**src/rtl/alu_uart_frontend_if.sv**
```systemverilog
// Signal bundle between the UART/ALU environment and alu_uart_frontend.
// The master side is the frontend itself; the slave side is UART receiver, transmitter and ALU.
interface alu_uart_frontend_if #(
  parameter int NB_DATA = 8,
  parameter int NB_OP   = 6
);
  logic [7:0]               i_rx_data;
  logic                     i_rx_done;
  logic [NB_DATA-1:0]       o_data_a;
  logic [NB_DATA-1:0]       o_data_b;
  logic [NB_OP-1:0]         o_op;
  logic signed [NB_DATA:0]  i_alu_res;
  logic [7:0]               o_tx_data;
  logic                     o_tx_start;
  logic                     i_tx_done;
  logic                     o_busy;

  modport master (
    input  i_rx_data, i_rx_done, i_alu_res, i_tx_done,
    output o_data_a, o_data_b, o_op, o_tx_data, o_tx_start, o_busy
  );

  modport slave (
    output i_rx_data, i_rx_done, i_alu_res, i_tx_done,
    input  o_data_a, o_data_b, o_op, o_tx_data, o_tx_start, o_busy
  );
endinterface

```
**src/rtl/alu_uart_frontend.sv**
```systemverilog
// Collects operand A, operand B and opcode bytes from the UART, lets the ALU settle one
// cycle, then returns the sign-extended 16-bit result as two bytes, low byte first.
module alu_uart_frontend #(
  parameter int NB_DATA     = 8,
  parameter int NB_OP       = 6,
  parameter int TIMEOUT_CYC = 1_000_000
) (
  input  logic                 i_clk,
  input  logic                 i_rst_n,
  alu_uart_frontend_if.master  bus
);

  localparam int CNT_W = (TIMEOUT_CYC > 1) ? $clog2(TIMEOUT_CYC) : 1;
  localparam logic [CNT_W-1:0] CNT_LAST = CNT_W'((TIMEOUT_CYC > 0) ? TIMEOUT_CYC - 1 : 0);

  typedef enum logic [2:0] {
    WAIT_A, WAIT_B, WAIT_OP, CALC, SEND_LO, WAIT_LO, SEND_HI, WAIT_HI
  } state_t;

  state_t             state_q, state_d;
  logic [NB_DATA-1:0] data_a_q, data_b_q;
  logic [NB_OP-1:0]   op_q;
  logic [15:0]        res_q;
  logic [15:0]        res_ext;
  logic [7:0]         tx_data_q;
  logic [CNT_W-1:0]   cnt_q;
  logic               accept;
  logic               timeout_hit;

  assign accept      = bus.i_rx_done && (state_q inside {WAIT_A, WAIT_B, WAIT_OP});
  // A byte arriving in the expiry cycle wins over the timeout.
  assign timeout_hit = (TIMEOUT_CYC != 0) && (state_q inside {WAIT_B, WAIT_OP})
                       && !bus.i_rx_done && (cnt_q == CNT_LAST);
  assign res_ext     = {{(15 - NB_DATA){bus.i_alu_res[NB_DATA]}}, bus.i_alu_res};

  // NOTE: next state gets its default before the case so no path leaves it unassigned (no latch).
  always_comb begin
    state_d = state_q;
    unique case (state_q)
      WAIT_A:  if (bus.i_rx_done) state_d = WAIT_B;
      WAIT_B:  if (bus.i_rx_done) state_d = WAIT_OP;
               else if (timeout_hit) state_d = WAIT_A;
      WAIT_OP: if (bus.i_rx_done) state_d = CALC;
               else if (timeout_hit) state_d = WAIT_A;
      CALC:    state_d = SEND_LO;
      SEND_LO: state_d = WAIT_LO;
      WAIT_LO: if (bus.i_tx_done) state_d = SEND_HI;
      SEND_HI: state_d = WAIT_HI;
      WAIT_HI: if (bus.i_tx_done) state_d = WAIT_A;
      default: state_d = WAIT_A;
    endcase
  end

  // NOTE: registers use non-blocking assignments so every flop samples pre-edge values.
  always_ff @(posedge i_clk or negedge i_rst_n) begin
    if (!i_rst_n) state_q <= WAIT_A;
    else          state_q <= state_d;
  end

  always_ff @(posedge i_clk or negedge i_rst_n) begin
    if (!i_rst_n) begin
      data_a_q  <= '0;
      data_b_q  <= '0;
      op_q      <= '0;
      res_q     <= '0;
      tx_data_q <= '0;
      cnt_q     <= '0;
    end else begin
      if (accept && state_q == WAIT_A)  data_a_q <= bus.i_rx_data[NB_DATA-1:0];
      if (accept && state_q == WAIT_B)  data_b_q <= bus.i_rx_data[NB_DATA-1:0];
      if (accept && state_q == WAIT_OP) op_q     <= bus.i_rx_data[NB_OP-1:0];

      // tx_data is loaded one edge early so it is stable for the whole byte transfer.
      if (state_q == CALC) begin
        res_q     <= res_ext;
        tx_data_q <= res_ext[7:0];
      end else if (state_q == WAIT_LO && bus.i_tx_done) begin
        tx_data_q <= res_q[15:8];
      end

      if (accept || timeout_hit)               cnt_q <= '0;
      else if (state_q inside {WAIT_B, WAIT_OP}) cnt_q <= cnt_q + CNT_W'(1);
    end
  end

  assign bus.o_data_a   = data_a_q;
  assign bus.o_data_b   = data_b_q;
  assign bus.o_op       = op_q;
  assign bus.o_tx_data  = tx_data_q;
  assign bus.o_tx_start = (state_q == SEND_LO) || (state_q == SEND_HI);
  assign bus.o_busy     = state_q inside {CALC, SEND_LO, WAIT_LO, SEND_HI, WAIT_HI};

endmodule

```
**src/flat_wrapper.sv**
```systemverilog
// flat-port wrapper written by rule: the top's interface ports become plain ports
module alu_uart_frontend_flat 
#(
  parameter int NB_DATA     = 8,
  parameter int NB_OP       = 6,
  parameter int TIMEOUT_CYC = 1_000_000
)
  (i_clk, i_rst_n, bus_i_rx_data, bus_i_rx_done, bus_i_alu_res, bus_i_tx_done, bus_o_data_a, bus_o_data_b, bus_o_op, bus_o_tx_data, bus_o_tx_start, bus_o_busy);
  alu_uart_frontend_if #(.NB_DATA(NB_DATA), .NB_OP(NB_OP)) bus_i ();
  input  logic i_clk;
  input  logic i_rst_n;
  input wire logic [$bits(bus_i.i_rx_data)-1:0] bus_i_rx_data;
  input wire logic [$bits(bus_i.i_rx_done)-1:0] bus_i_rx_done;
  input wire logic [$bits(bus_i.i_alu_res)-1:0] bus_i_alu_res;
  input wire logic [$bits(bus_i.i_tx_done)-1:0] bus_i_tx_done;
  output wire logic [$bits(bus_i.o_data_a)-1:0] bus_o_data_a;
  output wire logic [$bits(bus_i.o_data_b)-1:0] bus_o_data_b;
  output wire logic [$bits(bus_i.o_op)-1:0] bus_o_op;
  output wire logic [$bits(bus_i.o_tx_data)-1:0] bus_o_tx_data;
  output wire logic [$bits(bus_i.o_tx_start)-1:0] bus_o_tx_start;
  output wire logic [$bits(bus_i.o_busy)-1:0] bus_o_busy;
  assign bus_i.i_rx_data = bus_i_rx_data;
  assign bus_i.i_rx_done = bus_i_rx_done;
  assign bus_i.i_alu_res = bus_i_alu_res;
  assign bus_i.i_tx_done = bus_i_tx_done;
  assign bus_o_data_a = bus_i.o_data_a;
  assign bus_o_data_b = bus_i.o_data_b;
  assign bus_o_op = bus_i.o_op;
  assign bus_o_tx_data = bus_i.o_tx_data;
  assign bus_o_tx_start = bus_i.o_tx_start;
  assign bus_o_busy = bus_i.o_busy;
  alu_uart_frontend #(.NB_DATA(NB_DATA), .NB_OP(NB_OP), .TIMEOUT_CYC(TIMEOUT_CYC)) u_core (.i_clk(i_clk), .i_rst_n(i_rst_n), .bus(bus_i));
endmodule
```
**config.mk**
```make
export PLATFORM = ihp-sg13g2
export DESIGN_NAME = alu_uart_frontend_flat
export DESIGN_NICKNAME = d
export VERILOG_FILES = /design/src/rtl/alu_uart_frontend_if.sv /design/src/rtl/alu_uart_frontend.sv /design/src/flat_wrapper.sv
export SDC_FILE = /design/constraint.sdc
export NUM_CORES = 1
export LEC_CHECK = 0
export ABC_CLOCK_PERIOD_IN_PS = 1400
export BUFFER_PORTS_ARGS = -buffer_cell sg13g2_buf_2
export CAP_MARGIN = 20
export CORE_ASPECT_RATIO = 1.5
export CORE_UTILIZATION = 50
export CTS_BUF_LIST = sg13g2_buf_4
export DETAILED_ROUTE_END_ITERATION = 7
export GPL_TIMING_DRIVEN = 0
export HOLD_SLACK_MARGIN = 0.06
export PLACE_DENSITY = 0.75
export REMOVE_ABC_BUFFERS = 1
export SKIP_LAST_GASP = 1
export SYNTH_ARGS = -nofsm -noshare
export SYNTH_HDL_FRONTEND = slang
export SYNTH_SLANG_ARGS = --single-unit
```
**constraint.sdc**
```tcl
create_clock -name i_clk -period 1.4 [get_ports i_clk]
set_input_delay 0.42 -clock i_clk [delete_from_list [all_inputs] [get_ports i_clk]]
set_output_delay 0.42 -clock i_clk [all_outputs]
set_load 0.01 [all_outputs]
```
==> summary.txt, run 1 <==
Drt
  • Detailed-route DRC error count: 0
  • Routed wire length: 7.57 mm
  • DRT Pass-1 Iters: 4
  • Via count: ~1700
  • DRT antenna net count: 0
  • DR WL/cell: about 26 um
  • Initial DRC count: 60
  • DR vias/cell: 5.82

Place
  • Placement Setup Slack: -0.0437 ns
  • Placer Congestion: 0.454
  • Detailed placement HPWL: approximately 5.9 mm
  • PortBufs: 52
  • Placed cells: between 200 and 300

Clock network
  • H-Tree Depth: 3
  • Clock Path Buffers: 2
  • Insertion delay to the later sink of the worst-skew pair: around 0.23 ns
  • CTS tree: done
  • Worst-path clk slew: 0.05 ns
  • Root buffer cell: buf_4
  • CTS buffer count: 9
  • Clock sink count: 54

Global routing
  • Overflow after GRT: 0
  • Vias in the first global route: 1813
  • Antenna violations before repair: 0
  • Largest net degree at the start of global routing: 9
  • First-pass GRT wire length: between 10 and 15 mm
  • Tot GR Track Use: ~6.3%

Cells and area
  • Layout Nets: 314
  • Final std cells w/o fill: 293
  • Antenna cells: 0
  • Share of layout cells above drive strength 1: 24.6%
  • Synth-to-layout area growth: 15.5%
  • Fill cell count: 445

Critical path
  • CP peak stage delay: 0.27 ns
  • Buf/Inv on CP: 1
  • Worst Setup End Kind: register
  • Crit. path cell count: 6
  • Crit Path Category: register to register
  • Worst setup SP type: register
  • Critical-path cell list: nand4_1 > buf_1 > nor4_1 > nor2b_1 > xnor2_1 > nor2_1
  • Max Fanout on Critical Path: 5
  • Reg2Reg Depth: 6
  • CP arrival: 1.42 ns
  • Slowest cell on crit path: nor4_1
  • WP data required: about 1.5 ns
  • CP top delay family: simple AND/OR/NAND/NOR gates

Floorplan
  • Die area: 17100 um^2
  • Core area: a little under 9000 um^2
  • Starting density of the core: 51.9%
  • IO Count: 53
  • N_taps: 0
  • Std cell rows: 30
  • Die height: between 150 and 200 um
  • DIE WIDTH: 113 um

Synthesis
  • Top cell type's share of synthesized area: 58.1%
  • Area contributors post-synth: dfrbpq_1, mux2_1, xnor2_1, nor2_1, a21o_1
  • Synth Cell Area: 4550 um^2
  • Yosys warning count: 1
  • Cell accounting for the most synthesized area: dfrbpq_1
  • Cells after Synth: 213
  • Sequential area share after synthesis: 58.1%
  • Distinct cells, synth: 31
  • Mapped Avg Cell Area: 21.4 um^2
  • Seq cells post-synth: between 50 and 60

Timing
  • Worst setup margin: 0.102 ns
  • Final setup vio count: 0
  • Slew Viols, Final: 0
  • Final min period: 1.30 ns
  • Hold_ws: around 0.32 ns
  • Max-fanout violation count: 0
  • Relative slew slack: 84.1%
  • Max Clock Skew: 0.00541 ns
  • Pin slew with the least headroom to its limit: ~0.4 ns
  • Final Hold Fails: 0
  • Achievable frequency: 0.771 GHz
  • Post-route setup TNS: 0 ns
  • Tcrit/Tclk final: a little over 90%

Power
  • Worst VDD drop: 4650 uV
  • Switching share of power: 22.7%
  • Clock Power Share: 11.3%
  • Leakage: between 0.2 and 0.25 uW
  • PwrDens: 922 nW/um^2
  • Internal power: 3750 uW
  • Comb pwr share: ~28%
  • Seq pwr share: 60.9%
  • Switching pwr: 1100 uW

Status
  • Outcome: finished clean

Min path
  • Worst hold path type: register to register
  • Worst hold path cell count: 1

Run
  • Max cap viols: 0
==> cell families (layout without fill, tap and decap cells) <==
group | Yosys count | after routing | synth area share (%)
xor+xnor | 21 | 21 | 6.70
buf+inv | 12 | 92 | 2.71
mux | 31 | 31 | 12.4
flops | 54 | 54 | 58.1
compound gates | 14 | 14 | 3.71
simple gates | 81 | 81 | 16.4
==> synth_stat cells, drive strengths merged <==
| master | number |
|---|---|
| nor3 | 4 |
| nand2b | 4 |
| and3 | 3 |
| nor4 | 8 |
| nand4 | 7 |
| a21o | 10 |
| and4 | 1 |
| nor2b | 7 |
| or2 | 2 |
| a221oi | 1 |
| or3 | 1 |
| nand2 | 10 |
| a21oi | 2 |
| o21ai | 1 |
| nand3 | 5 |
| mux2 | 31 |
| and2 | 1 |
| nor2 | 28 |
| dfrbpq | 54 |
| xnor2 | 14 |
| xor2 | 7 |
| inv | 6 |
| buf | 6 |
==> sequential cells by signal, summed over array words and instances, names as in the netlist <==
signal,cells
u_core.bus.o_tx_data,8
u_core.cnt_q,20
u_core.state_q,3
u_core.res_q,1
u_core.bus.o_data_a,8
u_core.bus.o_data_b,8
u_core.bus.o_op,6
==> timing repair <==
action	CTS	global route
gates resized for setup	0	3
setup endpoints to repair	14	17
endpoints found under the hold margin	0	0
pin swaps	2	2
gates cloned	0	0
setup buffers	1	5
hold buffers	0	0
==> worst register-to-register path: stages, from the launching register on <==
cell	delay, ns
dfrbpq_1	0.23
nand4_1	0.21
buf_1	0.13
nor4_1	0.27
nor2b_1	0.19
xnor2_1	0.11
nor2_1	0.04
==> cell usage in the layout (no fill, tap or decap), types with 5 or more instances in the layout <==
cell       n
buf_2     54
dfrbpq_1  54
mux2_1    31
nor2_1    26
buf_1     20
xnor2_1   14
a21o_1    10
buf_4     10
nand2_1    9
inv_1      8
nand4_1    7
nor4_1     7
xor2_1     7
nor2b_1    6
nand3_1    5
==> area by class of cell <==
class,instances,area (um^2),share of cell area [%]
clock buffers,9,131,2.48
inverters,6,32.7,0.621
flip-flops and latches,54,2650,50.3
clock inverters,2,10.9,0.207
multi-input cells,147,1790,34.0
repair buffers,75,650,12.3
==> metal layers <==
layer | part of all wire, % | wire, um | track usage (%)
Metal2 | 59 | 4450 | 16.8
Metal5 | 0 | 0 | 0
Metal4 | 0.49 | 37 | 0
Metal3 | 41 | 3080 | 9.12
==> worst paths after layout <==
check | start | end | slack [ns]
max | u_core.cnt_q[2]$_DFFE_PN0P_ | u_core.cnt_q[9]$_DFFE_PN0P_ | 0.10
min | u_core.bus.o_data_a[3]$_DFFE_PN0P_ | u_core.bus.o_data_a[3]$_DFFE_PN0P_ | 0.32
max reg2reg | u_core.cnt_q[2]$_DFFE_PN0P_ | u_core.cnt_q[9]$_DFFE_PN0P_ | 0.10
min reg2reg | u_core.bus.o_data_a[3]$_DFFE_PN0P_ | u_core.bus.o_data_a[3]$_DFFE_PN0P_ | 0.32
max in group asynchronous | i_rst_n | u_core.bus.o_data_b[3]$_DFFE_PN0P_ | 0.47
min in group asynchronous | i_rst_n | u_core.cnt_q[17]$_DFFE_PN0P_ | 0.64
==> power groups by stage <==
stage | combinational, uW | clock (uW) | sequential [uW]
after floorplan | 658 | 0 | 3070
after global placement | 1200 | 0 | 3030
after detailed placement | 1330 | 0 | 2990
after CTS | 1340 | 563 | 2960
after global routing | 1480 | 620 | 3000
final | 1350 | 546 | 2950
==> through the flow <==
step | util, % | power [uW] | instance area [um^2]
6_report | 60.0 | 4850 | 5260
5_1_grt | 60.0 | 5110 | 5260
4_1_cts | 59.4 | 4860 | 5210
3_5_place_dp | 57.7 | 4310 | 5060
3_3_place_gp | 56.3 | 4230 | 4930
2_1_floorplan | - | 3730 | 4460
Note: power is estimated with default switching activity, not from simulation.
==> inputs of run 2 (changes only) <==
--- a/config.mk
+++ b/config.mk
@@ -5,7 +5,7 @@
 export SDC_FILE = /design/constraint.sdc
 export NUM_CORES = 1
 export LEC_CHECK = 0
-export ABC_CLOCK_PERIOD_IN_PS = 1400
+export ABC_CLOCK_PERIOD_IN_PS = 1300
 export BUFFER_PORTS_ARGS = -buffer_cell sg13g2_buf_2
 export CAP_MARGIN = 20
 export CORE_ASPECT_RATIO = 1.5
==> constraint.sdc (replaced) <==
create_clock -name i_clk -period 1.3 [get_ports i_clk]
set_input_delay 0.39 -clock i_clk [delete_from_list [all_inputs] [get_ports i_clk]]
set_output_delay 0.39 -clock i_clk [all_outputs]
set_load 0.01 [all_outputs]
==> run 2 against run 1 <==
Final area grew 1.3%. Setup slack lost 0.054 ns. Sequential power grew 7.8%. Clock power grew 7.9%. Combinational power grew 9.6%. Worst hold slack is essentially flat. Core utilization grew 0.81 points. Clock-buffer cell count is the same. Largest cell class unchanged.
==> summary.txt, run 2 (synthesized netlist as in run 1, its figures left out) <==
Drt
  • DR vias/cell: 5.83 (was 5.82)
  • Via count: 1719 (was 1706)
  • Initial DRC count: 79 (was 60)
  • Routed wire length: 7.60 mm (was 7.57 mm)
  • DRT antenna net count: 0 (unchanged)
  • DR WL/cell: 25.8 um (about the same)
  • Detailed-route DRC error count: 0 (unchanged)
  • DRT Pass-1 Iters: 4 (unchanged)

Critical path
  • WP data required: 1.42 ns (was 1.52 ns)
  • Reg2Reg Depth: 7 (was 6)
  • CP arrival: 1.37 ns (was 1.42 ns)
  • R2r startpoint: u_core.state_q[1]$_DFFE_PN0P_ (was u_core.cnt_q[2]$_DFFE_PN0P_)
  • Reg-to-reg setup timing slack: 0.05 ns (was 0.10 ns)
  • Worst setup SP type: register (unchanged)
  • CP endpoint: u_core.state_q[1]$_DFFE_PN0P_ (was u_core.cnt_q[9]$_DFFE_PN0P_)
  • Max Fanout on Critical Path: 8 (was 5)
  • CP startpoint: u_core.state_q[1]$_DFFE_PN0P_ (was u_core.cnt_q[2]$_DFFE_PN0P_)
  • Crit Path Category: register to register (unchanged)
  • Worst reg2reg endpoint: u_core.state_q[1]$_DFFE_PN0P_ (was u_core.cnt_q[9]$_DFFE_PN0P_)
  • Worst Setup End Kind: register (unchanged)

Global routing
  • Overflow after GRT: 0 (unchanged)
  • Largest net degree at the start of global routing: 9 (unchanged)
  • Vias in the first global route: 1847 (was 1813)
  • Antenna violations before repair: 0 (unchanged)
  • Tot GR Track Use: 6.35% (was 6.30%)
  • First-pass GRT wire length: 12.1 mm (was 12.0 mm)

Cells and area
  • Antenna cells: 0 (unchanged)
  • Commonest non-fill, non-tap cell in the layout: buf_2
  • Largest register FFs: 20 (unchanged)
  • Share of layout cells above drive strength 1: 27.5% (was 24.6%)
  • Finished Cell Area: 5330 um^2 (was 5260 um^2)
  • Biggest register: u_core.cnt_q (unchanged)
  • Fill cell count: 439 (was 445)
  • Synth-to-layout area growth: 17.1% (was 15.5%)
  • Most frequent cells in the layout: buf_2, dfrbpq_1, mux2_1 (unchanged)
  • Layout Nets: 316 (was 314)

Timing
  • Post-route setup TNS: 0 ns (unchanged)
  • Tcrit/Tclk final: 96.3% (was 92.7%)
  • Final setup vio count: 0 (unchanged)
  • RSZ-0062 raised after global routing: true
  • Relative slew slack: 89.2% (was 84.1%)
  • Final min period: 1.25 ns (was 1.30 ns)
  • Max-fanout violation count: 0 (unchanged)
  • Slew Viols, Final: 0 (unchanged)
  • Max Clock Skew: 0.00430 ns (was 0.00541 ns)
  • Final Hold Fails: 0 (unchanged)
  • Achievable frequency: 0.799 GHz (was 0.771 GHz)
  • Pin slew with the least headroom to its limit: 0.270 ns (was 0.397 ns)

Power
  • Comb pwr share: 28.2% (was 27.9%)
  • Switching share of power: 22.5% (was 22.7%)
  • Worst VDD drop: 5050 uV (was 4650 uV)
  • Leakage: 0.246 uW (was 0.249 uW)
  • Internal power: 4070 uW (was 3750 uW)
  • Seq pwr share: 60.6% (was 60.9%)
  • Switching pwr: 1180 uW (was 1100 uW)
  • Clock Power Share: 11.2% (was 11.3%)
  • PwrDens: 985 nW/um^2 (was 922 nW/um^2)

Place
  • Placer Congestion: 0.454 (unchanged)
  • Detailed placement HPWL: 5.89 mm (unchanged)
  • Placed inst area: 5060 um^2 (unchanged)
  • PortBufs: 52 (unchanged)

Min path
  • Worst hold path cell count: 1 (unchanged)
  • Worst hold path type: register to register (unchanged)

Clock network
  • Clock sink count: 54 (unchanged)
  • Hold_buf cts: 0 (unchanged)
  • Clock Path Buffers: 2 (unchanged)
  • H-Tree Depth: 3 (unchanged)
  • CTS tree: done (unchanged)
  • Insertion delay to the later sink of the worst-skew pair: 0.23 ns (about the same)
  • CTS buffer count: 9 (unchanged)
  • Root buffer cell: buf_4 (unchanged)
  • Worst-path clk slew: 0.05 ns (about the same)

Floorplan
  • Starting density of the core: 51.9% (unchanged)
  • N_taps: 0 (unchanged)
  • IO Count: 53 (unchanged)
  • Core area: 8760 um^2 (unchanged)
  • Die area: 17100 um^2 (unchanged)
  • Die height: 152 um (unchanged)
  • Std cell rows: 30 (unchanged)
  • DIE WIDTH: 113 um (unchanged)

Run
  • Max cap viols: 0 (unchanged)

Status
  • Outcome: finished clean (unchanged)
-- run 2: layout make-up --
cell class	count	area, um^2	share of cell area (%)
clock buffers	9	131	2.45
clock inverters	2	10.9	0.204
inverters	6	32.7	0.613
multi-input cells	147	1810	33.9
flip-flops and latches	54	2650	49.7
repair buffers	77	700	13.1
-- run 2: stage by stage --
step	hold slack (ns)	utilization, %	worst slack (ns)	std cells	total power (uW)
after floorplan	0.299	-	0.163	207	4020
after global placement	0.308	56.3	-0.0944	259	4560
after detailed placement	0.309	57.7	-0.116	276	4650
after CTS	0.323	60.1	0.0117	293	5270
after global routing	0.325	60.8	-0.0501	295	5530
final	0.319	60.8	0.0486	295	5250
-- run 2: how the worst min path moves through the flow --
stage / startpoint / endpoint / slack (ns)
after floorplan: u_core.cnt_q[18]$_DFFE_PN0P_ / u_core.cnt_q[18]$_DFFE_PN0P_ / 0.30
after global placement: u_core.bus.o_data_b[5]$_DFFE_PN0P_ / u_core.bus.o_data_b[5]$_DFFE_PN0P_ / 0.31
after detailed placement: u_core.bus.o_op[4]$_DFFE_PN0P_ / u_core.bus.o_op[4]$_DFFE_PN0P_ / 0.31
after CTS: u_core.bus.o_tx_data[5]$_DFFE_PN0P_ / u_core.bus.o_tx_data[5]$_DFFE_PN0P_ / 0.32
after global routing: bus_i_alu_res[8] / u_core.res_q[8]$_DFFE_PN0P_ / 0.32
final: u_core.bus.o_data_a[3]$_DFFE_PN0P_ / u_core.bus.o_data_a[3]$_DFFE_PN0P_ / 0.32
-- run 2: power by group through the flow --
stage          clock network [uW]  registers, uW  logic [uW]
6_report                      589           3180        1480
3_5_place_dp                    0           3220        1430
2_1_floorplan                   0           3310         709
4_1_cts                       606           3190        1480
5_1_grt                       667           3240        1620
3_3_place_gp                    0           3270        1290
-- run 2: worst max-delay path, stage by stage (launching register included) --
cell and delay [ns]:
dfrbpq_1 0.22, buf_4 0.14, xnor2_1 0.14, nor4_2 0.15
nand4_1 0.17, buf_1 0.13, a221oi_1 0.15, inv_1 0.05
-- run 2: what timing repair did --
action | in CTS | in global routing
resized for setup | 2 | 9
setup buffers | 6 | 2
setup endpoints to repair | 17 | 27
pin swaps | 4 | 4
cloned | 0 | 0
-- run 2: routing by layer --
metal,global-route usage (%),wire (um),share of wire [%],up-vias
Metal1,-,-,-,945
Metal2,16.9,4490,59,761
Metal3,9.21,3070,40,13
Metal4,0,42,0.55,0
Metal5,0,0,0,-
==> inputs of run 3 (changes only) <==
--- a/config.mk
+++ b/config.mk
@@ -9,12 +9,13 @@
 export BUFFER_PORTS_ARGS = -buffer_cell sg13g2_buf_2
 export CAP_MARGIN = 20
 export CORE_ASPECT_RATIO = 1.5
-export CORE_UTILIZATION = 50
+export CORE_UTILIZATION = 56
 export CTS_BUF_LIST = sg13g2_buf_4
 export DETAILED_ROUTE_END_ITERATION = 7
 export GPL_TIMING_DRIVEN = 0
 export HOLD_SLACK_MARGIN = 0.06
-export PLACE_DENSITY = 0.75
+export MAX_ROUTING_LAYER = Metal4
+export PLACE_DENSITY = 0.83
 export REMOVE_ABC_BUFFERS = 1
 export SKIP_LAST_GASP = 1
 export SYNTH_ARGS = -nofsm -noshare
==> run 3 against run 2 <==
Combinational power increased by 9%. Final area increased by 1.7%. Critical endpoint unchanged. Global-route usage increased by 3.6 points. Core utilization increased by 9.4 points. Cell count increased by 2.4%. Register-to-register slack about the same. Sequential share of layout area decreased by 0.76 points. Worst hold slack about the same. Via count increased by 6.2%. Clock skew increased by 0.0034 ns. Critical path type unchanged. Sequential cell count unchanged. Non-clock buffer count increased by 7.
==> summary.txt, run 3 (synthesized netlist as in run 1, its figures left out) <==
Critical path
  • CP startpoint: u_core.state_q[0]$_DFFE_PN0P_ (was u_core.state_q[1]$_DFFE_PN0P_)
  • WP data required: 1.42 ns (about the same)
  • CP arrival: 1.37 ns (about the same)
  • R2r startpoint: u_core.state_q[0]$_DFFE_PN0P_ (was u_core.state_q[1]$_DFFE_PN0P_)
  • Max Fanout on Critical Path: 5 (was 8)
  • Worst setup SP type: register (unchanged)
  • Reg-to-reg setup timing slack: 0.05 ns (about the same)
  • Crit Path Category: register to register (unchanged)
  • Worst Setup End Kind: register (unchanged)

Power
  • Switching pwr: 1250 uW (was 1180 uW)
  • Comb pwr share: 29.8% (was 28.2%)
  • Clock Power Share: 11.0% (was 11.2%)
  • Internal power: 4150 uW (was 4070 uW)
  • Seq pwr share: 59.2% (was 60.6%)
  • Worst VDD drop: 5230 uV (was 5050 uV)
  • Switching share of power: 23.2% (was 22.5%)
  • Pwr Total: 5400 uW (was 5250 uW)
  • PwrDens: 995 nW/um^2 (was 985 nW/um^2)
  • Leakage: 0.179 uW (was 0.246 uW)

Min path
  • Worst hold path type: register to register (unchanged)
  • Hold_sp: u_core.bus.o_data_a[5]$_DFFE_PN0P_ (was u_core.bus.o_data_a[3]$_DFFE_PN0P_)

Clock network
  • CTS tree: done (unchanged)
  • H-Tree Depth: 3 (unchanged)
  • Hold_buf cts: 0 (unchanged)
  • Root buffer cell: buf_4 (unchanged)
  • Clock sink count: 54 (unchanged)
  • CTS buffer count: 9 (unchanged)
  • Worst-path clk slew: 0.05 ns (about the same)
  • Clock Path Buffers: 2 (unchanged)
  • Insertion delay to the later sink of the worst-skew pair: 0.23 ns (about the same)

Global routing
  • Largest net degree at the start of global routing: 9 (unchanged)
  • First-pass GRT wire length: 12.5 mm (was 12.1 mm)
  • Antenna violations before repair: 0 (unchanged)
  • Overflow after GRT: 0 (unchanged)
  • Vias in the first global route: 1863 (was 1847)
  • Tot GR Track Use: 9.90% (was 6.35%)

Drt
  • Metal4 routed WL: 162 um (was 42 um)
  • WL Metal3: 3.15 mm (was 3.07 mm)
  • DRT antenna net count: 0 (unchanged)
  • Initial DRC count: 141 (was 79)
  • Detailed-route DRC error count: 0 (unchanged)
  • Routed wire length: 8.00 mm (was 7.60 mm)
  • Via count: 1825 (was 1719)
  • DR vias/cell: 6.04 (was 5.83)
  • DR WL/cell: 26.5 um (was 25.8 um)
  • DRT Pass-1 Iters: 4 (unchanged)
  • Routed length on Metal2: 4.69 mm (was 4.49 mm)

Floorplan
  • DIE WIDTH: 109 um (was 113 um)
  • Core area: 7720 um^2 (was 8760 um^2)
  • Std cell rows: 28 (was 30)
  • IO Count: 53 (unchanged)
  • Die height: 145 um (was 152 um)
  • Die area: 15800 um^2 (was 17100 um^2)
  • N_taps: 0 (unchanged)
  • Starting density of the core: 59.0% (was 51.9%)

Status
  • Outcome: finished clean (unchanged)

Timing
  • Final min period: 1.25 ns (about the same)
  • Final setup vio count: 0 (unchanged)
  • Pin slew with the least headroom to its limit: 0.264 ns (was 0.270 ns)
  • Max Clock Skew: 0.00772 ns (was 0.00430 ns)
  • Max-fanout violation count: 0 (unchanged)
  • RSZ-0062 raised after global routing: true (unchanged)
  • Relative slew slack: 89.5% (was 89.2%)
  • Tcrit/Tclk final: 95.9% (was 96.3%)
  • Slew Viols, Final: 0 (unchanged)
  • Final Hold Fails: 0 (unchanged)
  • Hold_ws: 0.319 ns (about the same)
  • Post-route setup TNS: 0 ns (unchanged)
  • Achievable frequency: 0.802 GHz (was 0.799 GHz)

Cells and area
  • Final Core Density: 70.2% (was 60.8%)
  • Share of layout cells above drive strength 1: 28.1% (was 27.5%)
  • Fill cell count: 343 (was 439)
  • Final std cells w/o fill: 302 (was 295)
  • Commonest non-fill, non-tap cell in the layout: buf_2 (unchanged)
  • Biggest register: u_core.cnt_q (unchanged)
  • Antenna cells: 0 (unchanged)
  • Most frequent cells in the layout: buf_2, dfrbpq_1, mux2_1 (unchanged)
  • Layout Nets: 323 (was 316)
  • Largest register FFs: 20 (unchanged)
  • Synth-to-layout area growth: 19.1% (was 17.1%)

Run
  • Max cap viols: 0 (unchanged)

Place
  • Detailed placement HPWL: 6.07 mm (was 5.89 mm)
  • Placer Congestion: 0.622 (was 0.454)
  • Placed cells: 276 (unchanged)
  • PortBufs: 52 (unchanged)
## run 3: layer usage
| layer | track usage (%) | up-vias | part of all wire (%) |
|---|---|---|---|
| Metal1 | - | 957 | - |
| Metal2 | 19.8 | 829 | 59 |
| Metal3 | 9.90 | 39 | 39 |
| Metal4 | 0 | 0 | 2.0 |
| Metal5 | - | - | 0 |
## run 3: timing repair
item                                   in CTS  in global routing
endpoints found under the hold margin       0                  0
setup buffers                               4                 11
pin swaps                                   2                  6
setup endpoints to repair                  26                 34
gates resized for setup                     5                 16
## run 3: final timing paths
kind / end / cells after the start
worst min-delay path: u_core.bus.o_data_a[5]$_DFFE_PN0P_ / 1
worst max register to register: u_core.state_q[1]$_DFFE_PN0P_ / 7
worst min register to register: u_core.bus.o_data_a[5]$_DFFE_PN0P_ / 1
worst max-delay path: u_core.state_q[1]$_DFFE_PN0P_ / 7
max in group asynchronous: u_core.bus.o_op[1]$_DFFE_PN0P_ / 4
min in group asynchronous: u_core.cnt_q[13]$_DFFE_PN0P_ / 2
## run 3: area by class of cell
type	count	area, um^2	share of cell area [%]
Sequential cell	54	2650	48.9
Clock inverter	2	10.9	0.201
Clock buffer	9	131	2.41
Inverter	6	32.7	0.602
Timing Repair Buffer	84	793	14.6
Multi-Input combinational cell	147	1800	33.3
## run 3: through the flow
| step | cell area, um^2 | setup slack (ns) |
|---|---|---|
| 6_report | 5420 | 0.0530 |
| 5_1_grt | 5420 | -0.0437 |
| 4_1_cts | 5240 | 0.000765 |
| 3_5_place_dp | 5060 | -0.126 |
| 3_3_place_gp | 4930 | -0.0741 |
| 2_1_floorplan | 4460 | 0.163 |
## run 3: power groups by stage
stage	Clock [uW]	Combinational, uW	Sequential, uW
6_report	593	1610	3190
3_3_place_gp	0	1280	3260
2_1_floorplan	0	709	3310
5_1_grt	665	1750	3240
3_5_place_dp	0	1440	3220
4_1_cts	609	1470	3190
## run 3: critical path, cell delays in order, from the launching register on
cell and delay, ns:
dfrbpq_2 0.20, buf_8 0.08, xnor2_1 0.16, nor4_2 0.19
nand4_1 0.17, buf_2 0.13, a221oi_1 0.16, inv_1 0.05
